**src/rtl/mem_wb_if.sv**
```systemverilog
// mem_wb_if: bus between the EXE stage, the MEM/WB stage and the RF write port.
// The master drives the EXE result and consumes stall and the write-back
// request; the slave is the MEM/WB stage itself.
interface mem_wb_if #(
   parameter int RFW = 5,
   parameter int DW  = 32,
   parameter int IW  = 32
);
   logic           in_valid;
   logic [IW-1:0]  in_inst;
   logic [DW-1:0]  in_alu;
   logic [DW-1:0]  in_store;
   logic           stall;
   logic           wb_en;
   logic [RFW-1:0] wb_addr;
   logic [DW-1:0]  wb_data;

   modport master (
      output in_valid, in_inst, in_alu, in_store,
      input  stall, wb_en, wb_addr, wb_data
   );

   modport slave (
      input  in_valid, in_inst, in_alu, in_store,
      output stall, wb_en, wb_addr, wb_data
   );
endinterface

```
**src/rtl/mem_wb_stage.sv**
```systemverilog
// mem_wb_stage: EXE/MEM buffer, word-addressed data memory with MEM_LAT-cycle
// occupancy, and registered write-back request for the register file.
// Optional feature macro: DM_BYTE_EN adds LB/SB byte-lane loads and stores;
// without it those opcodes are treated as bubbles.
module mem_wb_stage #(
   parameter int RFW     = 5,
   parameter int DMW     = 4,
   parameter int DW      = 32,
   parameter int IW      = 32,
   parameter int MEM_LAT = 2
) (
   input  logic     clk,
   input  logic     start,
   mem_wb_if.slave  bus
);

   localparam logic [5:0] OPC_LW  = 6'b100011;
   localparam logic [5:0] OPC_SW  = 6'b101011;
   localparam logic [5:0] OPC_NOP = 6'b111111;
   localparam logic [5:0] OPC_LB  = 6'b100000;
   localparam logic [5:0] OPC_SB  = 6'b101000;

   localparam int             CNTW = 4;
   localparam logic [CNTW-1:0] LAST = CNTW'(MEM_LAT - 1);

   typedef enum logic {S_IDLE, S_ACCESS} state_e;
   typedef enum logic [2:0] {K_BUBBLE, K_ALU, K_LW, K_SW, K_LB, K_SB} kind_e;

   function automatic logic is_mem(input kind_e k);
      return (k == K_LW) || (k == K_SW) || (k == K_LB) || (k == K_SB);
   endfunction

   state_e          state_q, state_d;
   logic [CNTW-1:0] cnt_q;
   kind_e           in_kind;
   kind_e           buf_kind_q;
   logic [RFW-1:0]  buf_rd_q;
   logic [DW-1:0]   buf_alu_q;
   logic [DW-1:0]   buf_store_q;
   logic            stall;
   logic            accept;
   logic            wb_en_q;
   logic [RFW-1:0]  wb_addr_q;
   logic [DW-1:0]   wb_data_q;

   logic [DW-1:0]   mem [2**DMW];
   logic [DMW-1:0]  mem_idx;
   logic [DW-1:0]   rd_word;
   logic [DW/8-1:0] mem_be;
   logic [DW-1:0]   mem_wdata;

   logic [5:0]      opcode;
   logic [RFW-1:0]  in_rd;
   logic            unused_inst_bits;

   assign opcode           = bus.in_inst[31:26];
   assign in_rd            = bus.in_inst[25 -: RFW];
   assign unused_inst_bits = ^bus.in_inst[25-RFW:0];

   assign mem_idx = buf_alu_q[DMW+1:2];
   assign rd_word = mem[mem_idx];

`ifdef DM_BYTE_EN
   logic [1:0] lane;
   logic [7:0] rd_byte;
   assign lane    = buf_alu_q[1:0];
   assign rd_byte = rd_word[{lane, 3'b000} +: 8];
`endif

   // Stall comes only from registered FSM state and counter.
   assign stall  = (state_q == S_ACCESS) && (cnt_q < LAST);
   assign accept = !stall;

   assign bus.stall   = stall;
   assign bus.wb_en   = wb_en_q;
   assign bus.wb_addr = wb_addr_q;
   assign bus.wb_data = wb_data_q;

   // Classify the incoming instruction into an operation kind.
   always_comb begin
      // NOTE: every variable written here gets a default first so no latch is inferred.
      in_kind = K_BUBBLE;
      if (bus.in_valid) begin
         case (opcode)
            OPC_LW:  in_kind = K_LW;
            OPC_SW:  in_kind = K_SW;
            OPC_NOP: in_kind = K_BUBBLE;
`ifdef DM_BYTE_EN
            OPC_LB:  in_kind = K_LB;
            OPC_SB:  in_kind = K_SB;
`else
            OPC_LB, OPC_SB: in_kind = K_BUBBLE;
`endif
            default: in_kind = K_ALU;
         endcase
      end
   end

   // Next FSM state: re-decided only when the buffer takes a new op.
   always_comb begin
      state_d = state_q;
      if (accept) begin
         state_d = is_mem(in_kind) ? S_ACCESS : S_IDLE;
      end
   end

   // FSM state register.
   always_ff @(posedge clk) begin
      // NOTE: sequential state uses non-blocking assignments so all flops update together.
      if (start) state_q <= S_IDLE;
      else       state_q <= state_d;
   end

   // EXE/MEM buffer and access counter.
   always_ff @(posedge clk) begin
      if (start) begin
         buf_kind_q  <= K_BUBBLE;
         buf_rd_q    <= '0;
         buf_alu_q   <= '0;
         buf_store_q <= '0;
         cnt_q       <= '0;
      end else if (accept) begin
         buf_kind_q  <= in_kind;
         buf_rd_q    <= in_rd;
         buf_alu_q   <= bus.in_alu;
         buf_store_q <= bus.in_store;
         cnt_q       <= '0;
      end else begin
         cnt_q <= cnt_q + 4'd1;
      end
   end

   // Byte-lane write enables for a retiring store; reset aborts it.
   always_comb begin
      mem_be    = '0;
      mem_wdata = buf_store_q;
      if (accept && !start) begin
         case (buf_kind_q)
            K_SW: mem_be = '1;
`ifdef DM_BYTE_EN
            K_SB: begin
               mem_be[lane] = 1'b1;
               mem_wdata    = {(DW/8){buf_store_q[7:0]}};
            end
`endif
            default: ;
         endcase
      end
   end

   // Data memory write port.
   always_ff @(posedge clk) begin
      // NOTE: the data memory has no reset; its contents survive start.
      for (int b = 0; b < DW/8; b++) begin
         if (mem_be[b]) mem[mem_idx][b*8 +: 8] <= mem_wdata[b*8 +: 8];
      end
   end

   // Write-back registers update whenever the buffer retires an op.
   always_ff @(posedge clk) begin
      if (start) begin
         wb_en_q   <= 1'b0;
         wb_addr_q <= '0;
         wb_data_q <= '0;
      end else if (accept) begin
         case (buf_kind_q)
            K_ALU: begin
               wb_en_q   <= (buf_rd_q != '0);
               wb_addr_q <= buf_rd_q;
               wb_data_q <= buf_alu_q;
            end
            K_LW: begin
               wb_en_q   <= (buf_rd_q != '0);
               wb_addr_q <= buf_rd_q;
               wb_data_q <= rd_word;
            end
`ifdef DM_BYTE_EN
            K_LB: begin
               wb_en_q   <= (buf_rd_q != '0);
               wb_addr_q <= buf_rd_q;
               wb_data_q <= {{(DW-8){rd_byte[7]}}, rd_byte};
            end
`endif
            default: wb_en_q <= 1'b0;
         endcase
      end
   end

endmodule

```
**src/flat_wrapper.sv**
```systemverilog
// flat-port wrapper written by rule: the top's interface ports become plain ports
module mem_wb_stage_flat 
#(
   parameter int RFW     = 5,
   parameter int DMW     = 4,
   parameter int DW      = 32,
   parameter int IW      = 32,
   parameter int MEM_LAT = 2
)
  (clk, start, bus_in_valid, bus_in_inst, bus_in_alu, bus_in_store, bus_stall, bus_wb_en, bus_wb_addr, bus_wb_data);
  mem_wb_if #(.RFW(RFW), .DW(DW), .IW(IW)) bus_i ();
  input  logic clk;
  input  logic start;
  input wire logic [$bits(bus_i.in_valid)-1:0] bus_in_valid;
  input wire logic [$bits(bus_i.in_inst)-1:0] bus_in_inst;
  input wire logic [$bits(bus_i.in_alu)-1:0] bus_in_alu;
  input wire logic [$bits(bus_i.in_store)-1:0] bus_in_store;
  output wire logic [$bits(bus_i.stall)-1:0] bus_stall;
  output wire logic [$bits(bus_i.wb_en)-1:0] bus_wb_en;
  output wire logic [$bits(bus_i.wb_addr)-1:0] bus_wb_addr;
  output wire logic [$bits(bus_i.wb_data)-1:0] bus_wb_data;
  assign bus_i.in_valid = bus_in_valid;
  assign bus_i.in_inst = bus_in_inst;
  assign bus_i.in_alu = bus_in_alu;
  assign bus_i.in_store = bus_in_store;
  assign bus_stall = bus_i.stall;
  assign bus_wb_en = bus_i.wb_en;
  assign bus_wb_addr = bus_i.wb_addr;
  assign bus_wb_data = bus_i.wb_data;
  mem_wb_stage #(.RFW(RFW), .DMW(DMW), .DW(DW), .IW(IW), .MEM_LAT(MEM_LAT)) u_core (.clk(clk), .start(start), .bus(bus_i));
endmodule
```
**config.mk**
```make
export PLATFORM = asap7
export DESIGN_NAME = mem_wb_stage_flat
export DESIGN_NICKNAME = d
export VERILOG_FILES = /design/src/rtl/mem_wb_if.sv /design/src/rtl/mem_wb_stage.sv /design/src/flat_wrapper.sv
export SDC_FILE = /design/constraint.sdc
export NUM_CORES = 1
export LEC_CHECK = 0
export ABC_AREA = 1
export CAP_MARGIN = 20
export CORE_MARGIN = 1.5
export CORE_UTILIZATION = 64
export CORNER = WC
export CTS_CLUSTER_SIZE = 24
export DETAILED_ROUTE_END_ITERATION = 7
export DONT_BUFFER_PORTS = 1
export GPL_TIMING_DRIVEN = 0
export PLACE_DENSITY = 0.82
export SYNTH_ARGS = -nofsm -noshare
export SYNTH_HDL_FRONTEND = slang
export SYNTH_SLANG_ARGS = --single-unit
```
**constraint.sdc**
```tcl
# times in ps, capacitances in fF
create_clock -name clk -period 578 [get_ports clk]
set_input_delay 115.6 -clock clk [delete_from_list [all_inputs] [get_ports clk]]
set_output_delay 115.6 -clock clk [all_outputs]
set_load 5 [all_outputs]
```
# --- Word-level counts from Yosys, hierarchy flattened ---
# Memories as Yosys holds them, arrays and structs flattened. A register that Yosys moved wholly into a read port is not among the register bits.
# Cells that the tools add are included.
word_totals:
  regBits: 115
  input_bits: 99
  output_inout_bits: 39
  wordCells: 56
  ram_bits: 512
  mem_count: 1
memory_table:
  columns: ["memory", "words", "width", "rd", "rd_clocked_by_memory_dff", "write_ports", "line", "source"]
  rows:
  - ["u_core.mem", 16, 32, 1, 1, 1, "mem_wb_stage.sv:46", "logic [DW-1:0] mem [2**DMW];"]
op_classes:
  n_addsub: 1
  reduce_logical: 14
  eq_ne: 12
  n_lt_le_gt_ge: 1
  bitwise: 1
  mux: 17
op_table:
  columns: ["cell", "n"]
  rows:
  - ["case mux 32 bit (2 select lines)", 1]
  - ["equality test 6 bit (second input constant)", 5]
  - ["2-to-1 mux 4 bit", 4]
  - ["equality test 3 x 2 -> 1 bit (second input constant)", 4]
  - ["2-to-1 mux 1 bit", 10]
  - ["equality test 3 bit (second input constant)", 2]
  - ["case mux 2 bit (3 select lines)", 1]
  - ["nonzero test 5 bit", 1]
  - ["adder 4 x 1 -> 4 bit (second input constant)", 1]
  - ["less-than comparator 4 x 1 -> 1 bit (second input constant)", 1]
  - ["AND reduction 2 bit", 2]
  - ["OR reduction 2 bit", 2]
  - ["equality test 3 x 1 -> 1 bit (second input constant)", 1]
  - ["logical OR 1 bit", 3]
  - ["OR reduction 3 bit", 1]
  - ["logical AND 1 bit", 2]
  - ["zero test 1 bit", 2]
  - ["2-to-1 mux 2 bit", 1]
  - ["nonzero test 2 bit", 1]
  - ["NOT 1 bit", 1]

# --- Depth between registers and ports, before layout ---
logic_depth:
  depth_word: 9
  mapped_depth: 10
  depth_no_buf: 7

# --- Least setup slack after synthesis ---
# Ideal clock, no wire load.
synth_timing:
  path_type: "reg2reg"
  startpoint: "reg u_core.state_q"
  endpoint: "mem u_core.mem[4][15]"
  synth_period_minus_slack_ps: 440.0
  setup_time_ps: 29.9
  setup_slack_ps: 138.0
  n_path_buf: 2
  path_stages_with_launch: 10
  arrival_time_ps: 410.2
  required_time_ps: 548.1
  path_cell_list: "DFFHQNx1 INVx4 AND3x4 AO21x2 NOR2x2 BUFx6f NAND2x2 BUFx12f NAND2x1 OAI21x1"
synth_between:
  elab_chain_len: 6
synth_lines:
  columns: ["item", "line", "source"]
  rows:
  - ["start: declaration", "mem_wb_stage.sv:33", "state_e state_q, state_d;"]
  - ["start signal: assignment", "mem_wb_stage.sv:111", "else state_q <= state_d;"]
  - ["logical AND 1 bit", "mem_wb_stage.sv:71", "assign stall = (state_q == S_ACCESS) && (cnt_q < LAST);"]
  - ["zero test 1 bit", "mem_wb_stage.sv:72", "assign accept = !stall;"]
  - ["logical AND 1 bit", "mem_wb_stage.sv:137", "if (accept && !start) begin"]
  - ["2-to-1 mux 4 bit", "mem_wb_stage.sv:137", null]
  - ["2-to-1 mux 1 bit", "mem_wb_stage.sv:155", "if (mem_be[b]) mem[mem_idx][b*8 +: 8] <= mem_wdata[b*8 +: 8];"]
  - ["2-to-1 mux 1 bit (not written as such)", "mem_wb_stage.sv:155", null]
  - ["end: declaration", "mem_wb_stage.sv:46", null]
# No other way between the ends.

# --- Worst setup path in the final report ---
layout_timing:
  startpoint: "reg u_core.state_q"
  endpoint: "out bus_stall"
layout_between:
  elab_chain_len: 1
layout_lines:
  columns: ["item", "line", "source"]
  rows:
  - ["logical AND 1 bit", "mem_wb_stage.sv:71", null]
  - ["end: declaration", "flat_wrapper.sv:18", "output wire logic [$bits(bus_i.stall)-1:0] bus_stall;"]
# No other way between the ends.

==> impl_metrics.yaml <==
run_status:
  status: "complete, no violations"
pwr:
  swShare: 0.251
  leakagePower_nw: 6180
  irDropWorstVdd_mv: 3.33
  power_frac_clock: 0.390
  internal-power_w: 0.00155
  p_sw_w: 0.000522
  p_comb_frac: 0.110
  p_seq_frac: 0.500
  powerDensity_nw_per_um2: 4310
drt:
  wl_per_cell_um: 3.04
  drt_iter0_drc: 599
  wirelength_um: 11700
  ant_nets: 0
  route.vias.total: 32700
  drc_errors: 0
  vias_per_cell: 8.48
  firstDrtPassIters: 4
worst_setup_path:
  critPathArrivalTime_ps: 438
  critPathMaxFanout: 11
  worstSetupEndpointType: "output pin"
  cpMaxStageDelayCell: "DFFHQNx1"
  max_stage_delay_ps: 102
  worstPathCellList: "INVx4 -> AND3x4 -> AND2x2 -> BUFx6f"
  critPathBufInv: 2
  required_ps: 462
  path_delay_family: "simple AND/OR/NAND/NOR gates"
  start_kind: "flip-flop"
  critPathKind: "reg2out"
sta:
  hold_violations: 0
  fmax_mhz: 1810
  final.setup.worst_slack_ps: 24.8
  tightest_slew_ps: 261
  hold_ws_ps: 14.7
  max_slew_margin: 0.183
  finalClockSkew_ps: 13.5
  setup_viol: 0
  finalCriticalPeriod_ps: 553
  fin_crit_sh: 0.957
  rsz0062_at_grt: "false"
  drv_slew: 0
  finalSetupTns_ps: 0
global_routing:
  use_m4: 0.0359
  grt_pass1_vias: 28900
  grt_pass1_wl_um: 17000
  grt_util_m3: 0.318
  m2_usage: 0.362
  grt_max_degree: 25
  gr-usage-all-layers: 0.154
  busiest_layer: "M2"
  grt_overflow: 0
yosys:
  ys.flop_type: "DFFHQNx1"
  synth_top_area_frac: 0.400
  synth_largest_area_cell: "DFFHQNx1"
  ys_seq_area_frac: 0.400
  syn_inst: 3534
  synth.avg_cell_area_um2: 0.130
  synth_cell_types: 32
  synth-seq-cells: 629
  yosys-top-cells-area: "DFFHQNx1, OAI21x1, AO21x1"
  ys_async_sr_fraction: 0
  syn_area_um2: 458
  yosysWarnings: 1
clock_network:
  cts-buffers-inserted: 36
  cts.sinks: 629
  root_buffer: "BUFx8"
  cts_tree: "built"
  clk_latency_ps: 136
  clkTransAtPathRegs_ps: 25
  ctsLongestPathBuffers: 3
  cts-htree-levels: 2
layout:
  post-route-util: 0.682
  drive_gt1_frac: 0.204
  nets: 3680
  syn_to_final_growth_pct: 5.28
  fillers: 3561
  diodes: 0
placed_design:
  pre_cts_ws_ps: 71.6
  gp_congestion: 0.618
  numPortBuffers: 0
  place_hpwl_um: 9170
floorplan:
  ios: 138
  die-area_um2: 886
  rows: 98
  design.core.area_um2: 707
  fp.dieW_um: 29.8
  die_h_um: 29.8
  initial_core_util: 0.648
flow_run:
  cap_violations: 0
hold_path:
  hold_class: "in2reg"
==> cell usage in the layout, fill, tap and decap left out, drive strengths merged <==
cell	Yosys	routed
OAI21	843	843
DFFHQN	629	629
BUF	414	478
AO21	465	465
NAND2	372	372
INV	242	247
NOR2	167	167
AND2	145	145
AOI21	125	125
OA211	64	64
AOI211	32	32
OR2	14	14
OA21	12	12
TIELO	1	3
AND4	2	2
OR3	2	2
AND3	2	2
NAND3	1	1
AO32	1	1
XNOR2	1	1
CKINVDC	0	1
==> worst reg2reg max path: stages (launching register included) <==
cell and delay [ps]:
DFFHQNx1 102, INVx4 28, AND3x4 45, AND2x2 69, BUFx2 71, BUFx2 83, NAND2x1 31, OA211x2 58
BUFx2 31
==> power groups by stage <==
stage                     Sequential, W  Combinational [W]  Clock, W
after global routing            0.00104           0.000234  0.000835
after CTS                       0.00104           0.000225  0.000804
final                           0.00104           0.000228  0.000810
after detailed placement        0.00107           0.000224         0
after global placement          0.00107           0.000221         0
after floorplan                 0.00107           0.000180         0
==> metal layers <==
layer | wire length (um) | vias to the layer above
M5 | 373 | 8
M4 | 1550 | 241
M6 | 3 | 0
M7 | 0 | -
M3 | 5780 | 2488
M2 | 4010 | 18200
M1 | - | 11700
==> stage by stage <==
step	cell area, um^2	std cells	total power [W]
global route	482	3852	0.00211
CTS	482	3852	0.00207
global placement	466	3782	0.00129
detailed placement	466	3782	0.00130
finish	482	3852	0.00208
floorplan	458	3536	0.00125
==> sequential cells by signal (all words and copies together), names as in the netlist, 4 cells and up, named ones only <==
name	cells
u_core.buf_alu_q	32
u_core.bus.wb_data	32
u_core.bus.wb_addr	5
u_core.cnt_q	4
u_core.buf_store_q	32
u_core.buf_rd_q	5
u_core.mem	512
==> final timing paths <==
kind                       from                    end  slack (ps)  cells after the start
max              u_core.state_q              bus_stall          25                      4
min             bus_in_inst[29]   u_core.buf_kind_q[0]          15                      3
max reg2reg      u_core.state_q   u_core.buf_alu_q[26]          48                      8
min reg2reg  u_core.buf_rd_q[3]  u_core.bus.wb_addr[3]          88                      1
==> cells by family after synthesis <==
logic type | count (synthesis) | synth area share
xor gates and xnor gates | 1 | 0.000350
DFF | 629 | 0.400
AOI/OAI and AO/OA | 1542 | 0.367
other | 1 | 0.0000955
buffers and inverters | 656 | 0.0962
and+or+nand+nor | 705 | 0.136
==> cells in the mapped netlist (2+ instances only) <==
cell type / n
NOR2x2: 3
AND4x1: 2
OR2x2: 14
BUFx2: 322
AND2x2: 145
OA211x2: 64
OA21x2: 12
BUFx4: 4
NOR2x1: 164
AOI211x1: 32
NAND2x1: 364
BUFx6f: 14
OR3x1: 2
AOI21x1: 125
DFFHQNx1: 629
AO21x1: 464
BUFx12f: 5
INVx1: 240
OAI21x1: 843
BUFx5: 5
BUFx3: 63
NAND2x2: 8
==> cell type report <==
class / count / area (um^2) / area share
buffer: 413 / 33.4 / 0.0693
clock inverter: 6 / 0.744 / 0.00154
tap: 246 / 7.17 / 0.0149
inverter: 242 / 10.6 / 0.0221
multi-input combinational: 2248 / 231 / 0.478
sequential: 629 / 183 / 0.380
clock buffer: 57 / 15.6 / 0.0324
tie: 3 / 0.131 / 0.000272
timing repair buffer: 8 / 0.583 / 0.00121
==> timing repair <==
item,in CTS,in global routing
endpoints found under the hold margin,10,0
resized for setup,3,0
setup buffers,0,1
hold buffers,7,0
endpoints found under the setup margin,1,1
Power figures use the tool's default switching activity.
